<file path="src/rtl/boot_copier.sv">
// Boot copier: streams boot ROM words into RAM through a valid/ready write
// port, then releases the CPU from reset.
module boot_copier #(
  parameter int          ADDR_W     = 8,
  parameter int          WORDS      = 256,
  parameter logic [15:0] RAM_BASE   = 16'h0000,
  parameter bit          AUTO_START = 1'b1
) (
  input  logic              clk,
  input  logic              rst_n,
  input  logic              start,
  output logic [ADDR_W-1:0] rom_addr,
  input  logic [15:0]       rom_data,
  output logic [15:0]       ram_addr,
  output logic [15:0]       ram_wdata,
  output logic              ram_we,
  input  logic              ram_ready,
  output logic              busy,
  output logic              done,
  output logic              cpu_rst_n
);

  localparam int IW = ADDR_W + 1;
  localparam logic [IW-1:0] LAST = IW'(WORDS - 1);

  typedef enum logic [1:0] {
    IDLE,
    FETCH,
    WRITE,
    DONE
  } state_t;

  state_t        state;
  logic [IW-1:0] idx;
  logic [15:0]   hold;
  logic          arm;

  // Address and data are pure decodes of registered state.
  assign rom_addr  = idx[ADDR_W-1:0];
  assign ram_addr  = RAM_BASE + 16'(idx);
  assign ram_wdata = hold;

  always_ff @(posedge clk or negedge rst_n) begin
    if (!rst_n) begin
      state     <= IDLE;
      idx       <= '0;
      hold      <= '0;
      arm       <= AUTO_START;
      ram_we    <= 1'b0;
      busy      <= 1'b0;
      done      <= 1'b0;
      cpu_rst_n <= 1'b0;
    end else begin
      arm <= 1'b0;
      unique case (state)
        IDLE: begin
          if (start || arm) begin
            state <= FETCH;
            idx   <= '0;
            busy  <= 1'b1;
          end
        end
        FETCH: begin
          hold   <= rom_data;
          state  <= WRITE;
          ram_we <= 1'b1;
        end
        WRITE: begin
          if (ram_ready) begin
            ram_we <= 1'b0;
            if (idx == LAST) begin
              state     <= DONE;
              busy      <= 1'b0;
              done      <= 1'b1;
              cpu_rst_n <= 1'b1;
            end else begin
              idx   <= idx + 1'b1;
              state <= FETCH;
            end
          end
        end
        DONE: begin
          if (start) begin
            state     <= FETCH;
            idx       <= '0;
            busy      <= 1'b1;
            done      <= 1'b0;
            cpu_rst_n <= 1'b0;
          end
        end
        default: state <= IDLE;
      endcase
    end
  end

endmodule
</file>
<file path="config.mk">
export PLATFORM = asap7
export DESIGN_NAME = boot_copier
export DESIGN_NICKNAME = d
export VERILOG_FILES = /design/src/rtl/boot_copier.sv
export SDC_FILE = /design/constraint.sdc
export NUM_CORES = 1
export LEC_CHECK = 0
export ABC_CLOCK_PERIOD_IN_PS = 264
export BUFFER_PORTS_ARGS = -buffer_cell BUFx2_ASAP7_75t_R
export CORE_MARGIN = 1
export CORE_UTILIZATION = 30
export CORNER = TC
export CTS_CLUSTER_DIAMETER = 40
export DETAILED_ROUTE_END_ITERATION = 10
export HOLD_SLACK_MARGIN = 6.0
export SLEW_MARGIN = 20
export SYNTH_ARGS = -nofsm -noshare
export SYNTH_HDL_FRONTEND = slang
export SYNTH_SLANG_ARGS = --single-unit
</file>
<file path="constraint.sdc">
# times in ps, capacitances in fF
create_clock -name clk -period 264 [get_ports clk]
set_input_delay 13.2 -clock clk [delete_from_list [all_inputs] [get_ports clk]]
set_output_delay 13.2 -clock clk [all_outputs]
set_load 2 [all_outputs]
</file>
==> reports/metrics.csv, run 1 <==
stage;metric;value;unit
yosys;yosysTopAreaCell;DFFASRHQNx1;
global_routing;grtUsageTotal;5.61;%
run_status;violations;setup timing;
cells_and_area;syn2layout_area_growth;51.6;%
cells_and_area;fin_util;46.4;%
critical_path;critPathLaunchType;flip-flop;
critical_path;endpoint_kind;flip-flop;
yosys;syn-cell-area;23.0;sq um
clock_tree;cts.htree.levels;2;
die;num_io_pins;64;
drt;drt.antenna.violating_nets;0;
yosys;synth_fa_ha_area_share;0;%
run_status;status;finished with violations;
yosys;synth_comb_area_leader;compound AO/OA/AOI/OAI gates;
die;die-area;116;sq um
global_routing;grt_pass1_vias;1865;
power;finalPower;0.712;mW
timing;setup_viol;4;
clock_tree;root_buffer;BUFx2;
global_routing;grt_pass1_wl;823;um
clock_tree;path_clk_slew;30;ps
yosys;yosysWarnings;1;
placed_design;place.gp.congestion;0.497;
timing;skew;4.44;ps
drt;wire_per_inst;1.40;um
die;core-area;75.1;sq um
yosys;synth_compound_area_share;18.6;%
timing;rsz0062_at_grt;yes;
yosys;synthCells;170;
drt;via_per_inst;5.28;
power;comb_power_share;54.9;%
yosys;synthXorXnorAreaFrac;0;%
min_path;worstHoldPathType;in -> reg;
power;p_per_area;20400;mW/mm^2
timing;fmax;3730;MHz
timing;slew_headroom;80.3;%
cells_and_area;nets;332;
timing;fin_tns_setup;-11.1;ps
timing;hold_slack;9.20;ps
yosys;avgSynthCellArea;0.135;sq um
clock_tree;cts_tree;done;
yosys;synth_seq_cells;31;
cells_and_area;drive_above_1_share;45.2;%
timing;fin_ws;-3.92;ps
yosys;synth.top_cell.area_share;51.1;%
power;ir_drop;0.00469;V
critical_path;worstPathRequired;296;ps
power;power_frac_clock;13.1;%
drt;drt_iter0_markers;48;
clock_tree;ctsLongestPathBuffers;2;
global_routing;grt_start_max_net_pins;33;
clock_tree;cts_sinks;31;
clock_tree;numCtsBuffers;5;
power;switching_share;39.8;%
job;drv_cap;0;
timing;layout_min_cycle_time;268;ps
drt;first_pass_iters;2;
placed_design;placedCellCount;329;
cells_and_area;antennaDiodeCount;0;
critical_path;crit_type;reg -> reg;
clock_tree;clk-insertion-delay-late;50;ps
yosys;synthSimpleGateAreaFrac;16.7;%
placed_design;numPortBuffers;56;
timing;tightest_slew;63.1;ps
cells_and_area;stdcell_count;376;
yosys;ys_seq_area_share;51.1;%
drt;drc;0;
yosys;ys_types;27;
timing;fin_crit_sh;101;%
timing;hold_viol;0;
yosys;ys_top_cells_by_area;DFFASRHQNx1 51%, AO21x1 8.8%, NOR2x1 7.6%;
critical_path;cp_max_fo;6;
global_routing;overflow;0;
die;die_w;10.8;um
placed_design;hpwl;384;um
power;leakagePower;25.4;nW
timing;drv_slew;0;
drt;vias;1984;
die;start_util;30.6;%
power;p_sw;0.283;mW
die;row_count;32;
die;die_h;10.8;um
drt;totalWireLength;525;um
critical_path;crit_arrival;300;ps
power;p_int;0.428;mW
power;sequentialPowerShare;31.9;%
-- per-stage QoR --
stage / cell area (sq um) / worst slack [ps]
2_1_floorplan: 24.7 / -28.4
3_3_place_gp: 31.2 / -2.66
3_5_place_dp: 31.2 / -7.83
4_1_cts: 34.8 / -2.78
5_1_grt: 34.9 / -10.4
6_report: 34.9 / -3.92
-- synthesized netlist by cell type --
library cell / instances
BUFx3: 1
OR5x1: 2
NOR2x2: 1
TIELOx1: 1
OR2x2: 1
AO32x1: 1
AND3x1: 2
OR4x1: 4
AOI22x1: 4
OA21x2: 5
OA211x2: 1
OAI21x1: 2
AND4x2: 1
AND2x2: 2
AO221x1: 1
OR3x1: 5
OR5x2: 1
NOR2x1: 20
DFFASRHQNx1: 31
AO21x1: 23
INVx1: 34
BUFx2: 20
NAND2x1: 2
TIEHIx1: 1
AOI21x1: 2
AOI221x1: 1
AO32x2: 1
-- state kept, by name (all words and copies together) (netlist names) --
name	flops
ram_we	1
idx	9
ram_wdata	16
busy	1
cpu_rst_n	1
state	2
arm	1
-- kinds of logic (layout without fill, tap and decap cells) --
kind of cell / Yosys count / in the layout
other cells: 2 / 39
flops: 31 / 31
simple gates: 41 / 41
compound gates: 41 / 41
buf+inv: 55 / 160
-- repair_timing --
item                                   in CTS  in global routing
setup endpoints to repair                   7                  7
hold buffers                               38                  0
gates cloned                                0                  0
pin swaps                                   5                  1
endpoints found under the hold margin      29                  0
setup buffers                               2                  0
gates resized for setup                     0                  1
-- final timing paths --
check | endpoint | cells past startpoint | startpoint | slack (ps)
worst max-delay path | idx[5]$_DFFE_PN0P_ | 5 | idx[4]$_DFFE_PN0P_ | -4
worst min-delay path | cpu_rst_n$_DFFE_PN0P_ | 4 | start | 9
worst max register to register | idx[5]$_DFFE_PN0P_ | 5 | idx[4]$_DFFE_PN0P_ | -4
worst min register to register | ram_we$_DFFE_PN0P_ | 1 | ram_we$_DFFE_PN0P_ | 59
max in group asynchronous | arm$_DFF_PN1_ | 4 | rst_n | 213
min in group asynchronous | idx[8]$_DFFE_PN0P_ | 4 | rst_n | 9
-- final cells by class --
cell class	instances	area, sq um
fillers	415	40.3
flip-flops and latches	31	11.8
repair buffers	119	9.10
multi-input cells	82	8.19
well taps	64	1.87
tie cells	39	1.71
inverters	34	1.50
clock buffers	7	0.744
-- layout by cell type, fill, tap and decap left out, types with 2 or more instances in the layout --
cell	synthesis	layout
AOI22x1	4	4
BUFx3	1	24
DFFASRHQNx1	31	31
AO21x1	23	23
OR3x1	5	5
OR5x1	2	2
AND3x1	2	2
INVx1	34	33
BUFx2	20	99
NAND2x1	2	2
OR4x1	4	4
TIELOx1	1	8
OA21x2	5	5
OAI21x1	2	2
NOR2x1	20	20
TIEHIx1	1	31
AOI21x1	2	2
-- power by group through the flow --
stage / Combinational (mW) / Clock, mW / Sequential, mW
3_5_place_dp: 0.377 / 0 / 0.232
6_report: 0.391 / 0.0934 / 0.227
5_1_grt: 0.412 / 0.0987 / 0.231
4_1_cts: 0.392 / 0.0952 / 0.228
2_1_floorplan: 0.250 / 0 / 0.234
3_3_place_gp: 0.375 / 0 / 0.232
-- routing by layer --
metal / GRT usage (%) / vias up / wire, um
M7: 0 / - / 0
M4: 2.83 / 30 / 63
M1: - / 776 / -
M3: 10.5 / 112 / 234
M2: 12.5 / 1066 / 205
M5: 1.86 / 0 / 21
M6: 0 / 0 / 0
-- critical path: stages (launching register included) --
cell and delay (ps):
DFFASRHQNx1 65, OR5x1 54, OR5x2 63, AO21x1 34
AND3x1 22, AOI21x1 12
Note: power is estimated with default switching activity, not from simulation.
==> run 2, diff against run 1 <==
--- a/config.mk
+++ b/config.mk
@@ -5,7 +5,7 @@
 export SDC_FILE = /design/constraint.sdc
 export NUM_CORES = 1
 export LEC_CHECK = 0
-export ABC_CLOCK_PERIOD_IN_PS = 264
+export ABC_CLOCK_PERIOD_IN_PS = 230
 export BUFFER_PORTS_ARGS = -buffer_cell BUFx2_ASAP7_75t_R
 export CORE_MARGIN = 1
 export CORE_UTILIZATION = 30
==> constraint.sdc (replaced) <==
# times in ps, capacitances in fF
create_clock -name clk -period 230 [get_ports clk]
set_input_delay 11.5 -clock clk [delete_from_list [all_inputs] [get_ports clk]]
set_output_delay 11.5 -clock clk [all_outputs]
set_load 2 [all_outputs]
==> reports/metrics.csv, run 2 (synthesized netlist as in run 1, its figures left out) <==
stage;metric;value;unit;change
cells_and_area;antennaDiodeCount;0;;unchanged
clock_tree;numCtsBuffers;5;;unchanged
drt;drt.antenna.violating_nets;0;;unchanged
drt;routed-wl-m4;60;um;-4.8%
power;ir_drop;0.00514;V;+9.6%
die;num_io_pins;64;;unchanged
timing;drv_slew;0;;unchanged
critical_path;critPathLaunchType;flip-flop;;
power;p_per_area;23600;mW/mm^2;+15%
drt;wire_per_inst;1.42;um;+1.5%
critical_path;worstPathRequired;264;ps;-32 ps
cells_and_area;design_area;35.8;sq um;+2.6%
clock_tree;cts_sinks;31;;unchanged
placed_design;place_area;31.4;sq um;+0.66%
cells_and_area;final_common_cell;BUFx2;;
critical_path;cp_max_fo;6;;unchanged
drt;first_pass_iters;2;;unchanged
timing;layout_min_cycle_time;265;ps;-3.06 ps
placed_design;numPortBuffers;56;;unchanged
critical_path;critPathSlowestCell;DFFASRHQNx1;;
drt;via_per_inst;5.19;;-1.6%
cells_and_area;fillCellCount;400;;-3.6%
timing;hold_slack;9.53;ps;+0.332 ps
global_routing;grt_start_max_net_pins;31;;-6.1%
placed_design;hpwl;379;um;-1.5%
critical_path;endpoint_kind;flip-flop;;
cells_and_area;largest_reg_flops;16;;unchanged
clock_tree;path_clk_slew;33;ps;+3 ps
die;row_count;32;;unchanged
timing;setup_viol;12;;+8
clock_tree;ctsLongestPathBuffers;2;;unchanged
drt;totalWireLength;544;um;+3.6%
cells_and_area;syn2layout_area_growth;55.5;%;
power;leakagePower;27.0;nW;+6.4%
timing;fmax;3780;MHz;+1.2%
cells_and_area;nets;339;;+2.1%
drt;vias;1994;;+0.50%
min_path;worstHoldPathType;in -> reg;;
die;die_w;10.8;um;unchanged
drt;drc;0;;unchanged
clock_tree;root_buffer;BUFx2;;
timing;slew_headroom;58.0;%;-22 points
critical_path;cp_cell_sequence;OR5x1 > OR5x2 > AO21x1 > AND3x1 > AOI21x1;;
critical_path;crit_arrival;299;ps;about the same
timing;hold_viol;0;;unchanged
global_routing;grt_pass1_vias;1975;;+5.9%
job;drv_cap;0;;unchanged
die;start_util;30.6;%;unchanged
die;die-area;116;sq um;unchanged
clock_tree;clk-insertion-delay-late;52;ps;+2 ps
timing;fin_ws;-34.9;ps;-30.9 ps
timing;tightest_slew;134;ps;+71.3 ps
cells_and_area;seqCellArea;11.8;sq um;unchanged
drt;wl_m3;252;um;+7.7%
timing;rsz0062_at_grt;yes;;
die;core-area;75.1;sq um;unchanged
clock_tree;cts.htree.levels;2;;unchanged
timing;skew;6.19;ps;+1.75 ps
critical_path;crit_path_max_incr_delay;65;ps;about the same
placed_design;place.gp.congestion;0.507;;+2.0%
global_routing;grt_pass1_wl;881;um;+7.0%
placed_design;dpl_worst_slack;-39.8;ps;-32.0 ps
cells_and_area;multi_input_area;8.18;sq um;-0.18%
run_status;violations;setup timing;;
timing;fin_tns_setup;-315;ps;-303 ps
clock_tree;cts_tree;done;;
timing;fin_crit_sh;115;%;+14 points
placed_design;placedCellCount;330;;+0.30%
drt;wl_m2;208;um;+1.5%
cells_and_area;drive_above_1_share;46.9;%;+1.7 points
die;die_h;10.8;um;unchanged
drt;drt_iter0_markers;8;;-83%
cells_and_area;final_cell_mix;103 x BUFx2, 31 x INVx1, 31 x DFFASRHQNx1, 31 x TIEHIx1;;
run_status;status;finished with violations;;
global_routing;overflow;0;;unchanged
critical_path;crit_type;reg -> reg;;
global_routing;grtUsageTotal;5.99;%;+0.38 points
cells_and_area;stdcell_count;384;;+2.1%
==> run 2: routing by layer <==
| metal | track usage [%] | vias up | share of wire (%) |
|---|---|---|---|
| M1 | - | 791 | - |
| M2 | 12.9 | 1050 | 38 |
| M3 | 11.8 | 126 | 46 |
| M4 | 2.98 | 27 | 11 |
| M5 | 1.71 | 0 | 4.0 |
| M6 | 0 | 0 | 0 |
| M7 | 0 | - | 0 |
==> run 2: cell type report <==
class | count | area share (%)
clock buffers | 7 | 2.08
clock inverters | 1 | 0.204
inverters | 34 | 4.32
multi-input cells | 82 | 22.9
flip-flops and latches | 31 | 32.9
well taps | 64 | 5.22
tie cells | 39 | 4.77
repair buffers | 126 | 27.7
==> run 2: power by group <==
part	switching (mW)	internal (mW)
Clock	0.0551	0.0564
Combinational	0.238	0.232
Sequential	0.0423	0.219
==> run 2: critical path: cells and delay by family (launching register included) <==
family	cells	cell delay [ps]
compound gates	2	44
flops	1	65
simple gates	3	137
==> run 2: path summary, 6_finish.rpt <==
check	startpoint	endpoint	slack, ps	cells past startpoint
max	idx[4]$_DFFE_PN0P_	idx[5]$_DFFE_PN0P_	-35	5
min	rom_data[3]	ram_wdata[3]$_DFFE_PN0P_	10	4
max reg2reg	idx[4]$_DFFE_PN0P_	idx[5]$_DFFE_PN0P_	-35	5
min reg2reg	cpu_rst_n$_DFFE_PN0P_	cpu_rst_n$_DFFE_PN0P_	59	1
max in group asynchronous	rst_n	cpu_rst_n$_DFFE_PN0P_	151	5
min in group asynchronous	rst_n	arm$_DFF_PN1_	12	5
==> run 2: stage by stage <==
step	total power, mW	utilization, %
2_1_floorplan	0.556	-
3_3_place_gp	0.702	41.8
3_5_place_dp	0.706	41.8
4_1_cts	0.838	47.2
5_1_grt	0.878	47.6
6_report	0.843	47.6
==> run 2: what timing repair did <==
action | CTS | global route
setup buffers | 2 | 3
pin swaps | 9 | 8
resized for setup | 2 | 3
cloned | 1 | 0
hold endpoints to repair | 51 | 1
endpoints found under the setup margin | 12 | 17
hold buffers | 40 | 1
==> run 3, diff against run 2 <==
--- a/config.mk
+++ b/config.mk
@@ -7,12 +7,15 @@
 export LEC_CHECK = 0
 export ABC_CLOCK_PERIOD_IN_PS = 230
 export BUFFER_PORTS_ARGS = -buffer_cell BUFx2_ASAP7_75t_R
+export CELL_PAD_IN_SITES_DETAIL_PLACEMENT = 1
+export CELL_PAD_IN_SITES_GLOBAL_PLACEMENT = 1
 export CORE_MARGIN = 1
-export CORE_UTILIZATION = 30
+export CORE_UTILIZATION = 35
 export CORNER = TC
 export CTS_CLUSTER_DIAMETER = 40
 export DETAILED_ROUTE_END_ITERATION = 10
 export HOLD_SLACK_MARGIN = 6.0
+export PLACE_DENSITY_LB_ADDON = 0.1
 export SLEW_MARGIN = 20
 export SYNTH_ARGS = -nofsm -noshare
 export SYNTH_HDL_FRONTEND = slang
==> reports/metrics.csv, run 3 (synthesized netlist as in run 1, its figures left out) <==
stage;metric;value;unit;change
power;p_per_area;23100;mW/mm^2;-2.0%
timing;fmax;3720;MHz;-1.5%
clock_tree;numCtsBuffers;5;;unchanged
die;die-area;102;sq um;-12%
critical_path;r2r_cells;5;;unchanged
clock_tree;cts.htree.levels;2;;unchanged
timing;fin_crit_sh;117;%;+1.7 points
run_status;status;finished with violations;;
cells_and_area;syn2layout_area_growth;61.2;%;
power;switching_share;40.2;%;+0.46 points
clock_tree;clk-insertion-delay-late;52;ps;about the same
drt;first_pass_iters;3;;+1
power;p_sw;0.345;mW;+2.8%
clock_tree;cts_tree;done;;
placed_design;place.gp.congestion;0.532;;+4.9%
power;leakagePower;28.5;nW;+5.5%
clock_tree;path_clk_slew;34;ps;about the same
cells_and_area;drive_above_1_share;50.1;%;+3.3 points
power;comb_power_share;57.5;%;+1.8 points
cells_and_area;final_cell_mix;117 x BUFx2, 32 x INVx1, 31 x DFFASRHQNx1, 31 x TIEHIx1, 31 x BUFx3;;
run_status;violations;setup timing;;
drt;totalWireLength;600;um;+10%
timing;slew_headroom;59.3;%;+1.3 points
die;start_util;36.5;%;+5.9 points
drt;drc;0;;unchanged
clock_tree;root_buffer;BUFx2;;
cells_and_area;antennaDiodeCount;0;;unchanged
timing;drv_slew;0;;unchanged
die;die_h;10.1;um;-6.0%
global_routing;overflow;0;;unchanged
cells_and_area;design_area;37.1;sq um;+3.7%
clock_tree;ctsLongestPathBuffers;2;;unchanged
cells_and_area;seqCellArea;11.8;sq um;unchanged
drt;via_per_inst;5.27;;+1.4%
cells_and_area;fin_util;58.8;%;+11 points
critical_path;cp_max_fo;6;;unchanged
power;power_frac_clock;12.2;%;-1.0 points
min_path;min_path_cells;4;;unchanged
power;p_int;0.512;mW;+0.83%
timing;tightest_slew;130;ps;-4.17 ps
timing;setup_viol;11;;-1
die;num_io_pins;64;;unchanged
timing;fin_ws;-38.8;ps;-3.97 ps
critical_path;worstPathRequired;265;ps;about the same
power;ir_drop;0.00468;V;-8.8%
cells_and_area;fillCellCount;521;;+30%
drt;vias;2101;;+5.4%
timing;hold_slack;8.20;ps;-1.33 ps
cells_and_area;final_common_cell;BUFx2;;
critical_path;crit_type;reg -> reg;;
critical_path;crit_arrival;304;ps;+5 ps
min_path;hp-start;rom_data[7];;
cells_and_area;nets;360;;+6.2%
die;row_count;29;;-9.4%
timing;skew;4.51;ps;-1.67 ps
cells_and_area;multi_input_area;8.19;sq um;+0.18%
global_routing;grt_start_max_net_pins;31;;unchanged
job;drv_cap;0;;unchanged
clock_tree;cts_sinks;31;;unchanged
die;core-area;63.0;sq um;-16%
min_path;worstHoldPathType;in -> reg;;
die;die_w;10.1;um;-6.0%
power;sequentialPowerShare;30.3;%;-0.7 points
global_routing;grt_pass1_vias;2094;;+6.0%
timing;rsz0062_at_grt;yes;;
placed_design;place_area;31.7;sq um;+0.93%
critical_path;rr_endpoint;idx[3]$_DFFE_PN0P_;;
global_routing;grtUsageTotal;7.36;%;+1.4 points
cells_and_area;largest_reg_flops;16;;unchanged
drt;drt.antenna.violating_nets;0;;unchanged
drt;wire_per_inst;1.50;um;+6.1%
min_path;holdPathEnd;ram_wdata[7]$_DFFE_PN0P_;;
drt;drt_iter0_markers;30;;+22
placed_design;numPortBuffers;56;;unchanged
global_routing;grt_pass1_wl;942;um;+6.9%
critical_path;endpoint_kind;flip-flop;;
critical_path;ff2ff_setup_slack;-39;ps;-4 ps
placed_design;hpwl;412;um;+8.8%
critical_path;reg2reg_from;idx[0]$_DFFE_PN0P_;;
timing;hold_viol;0;;unchanged
timing;layout_min_cycle_time;269;ps;+3.97 ps
critical_path;critPathLaunchType;flip-flop;;
[run 3: timing repair]
action	CTS	global route
setup buffers	3	3
hold endpoints to repair	51	9
setup endpoints to repair	12	13
pin swaps	4	1
gates resized for setup	4	2
hold buffers	47	9
[run 3: critical path, stage by stage (launching register included)]
cell and delay (ps):
DFFASRHQNx1 69, OR5x1 47, OR5x2 63, NOR2x2 21
OR3x1 23, OA211x2 28
[run 3: layer usage]
metal | wire (um) | global-route usage (%) | vias up | part of all wire, %
M4 | 56 | 3.20 | 44 | 9.3
M7 | 0 | 0 | - | 0
M5 | 34 | 3.25 | 0 | 5.7
M6 | 0 | 0 | 0 | 0
M3 | 287 | 14.1 | 106 | 48
M1 | - | - | 833 | -
M2 | 222 | 15.7 | 1118 | 37
[run 3: worst max-delay path by stage]
stage	from	slack, ps	to
6_report	idx[0]$_DFFE_PN0P_	-39	idx[3]$_DFFE_PN0P_
5_1_grt	idx[0]$_DFFE_PN0P_	-44	idx[3]$_DFFE_PN0P_
4_1_cts	idx[0]$_DFFE_PN0P_	-37	idx[1]$_DFFE_PN0P_
3_5_place_dp	idx[3]$_DFFE_PN0P_	-39	idx[1]$_DFFE_PN0P_
3_3_place_gp	idx[4]$_DFFE_PN0P_	-34	idx[1]$_DFFE_PN0P_
2_1_floorplan	idx[1]$_DFFE_PN0P_	-62	idx[5]$_DFFE_PN0P_
[run 3: power groups by stage]
stage | combinational (mW) | clock [mW] | sequential, mW
after floorplan | 0.287 | 0 | 0.269
after global placement | 0.457 | 0 | 0.263
after detailed placement | 0.461 | 0 | 0.264
after CTS | 0.480 | 0.107 | 0.259
after global routing | 0.517 | 0.112 | 0.262
final | 0.492 | 0.105 | 0.259
[run 3: layout make-up]
cell class / instances / area share [%]
sequential: 31 / 31.7
timing repair buffer: 147 / 30.9
multi-input combinational: 82 / 22.1
tie: 39 / 4.60
tap: 58 / 4.56
inverter: 34 / 4.09
clock buffer: 6 / 1.53
clock inverter: 2 / 0.472
[run 3: metrics by stage]
stage          setup slack (ps)  TNS (ps)  power [mW]  instances
2_1_floorplan             -62.3      -557       0.556        207
4_1_cts                   -37.0      -322       0.847        387
5_1_grt                   -44.0      -399       0.891        399
3_5_place_dp              -38.8      -365       0.725        330
6_report                  -38.8      -335       0.856        399
3_3_place_gp              -33.8      -321       0.720        330
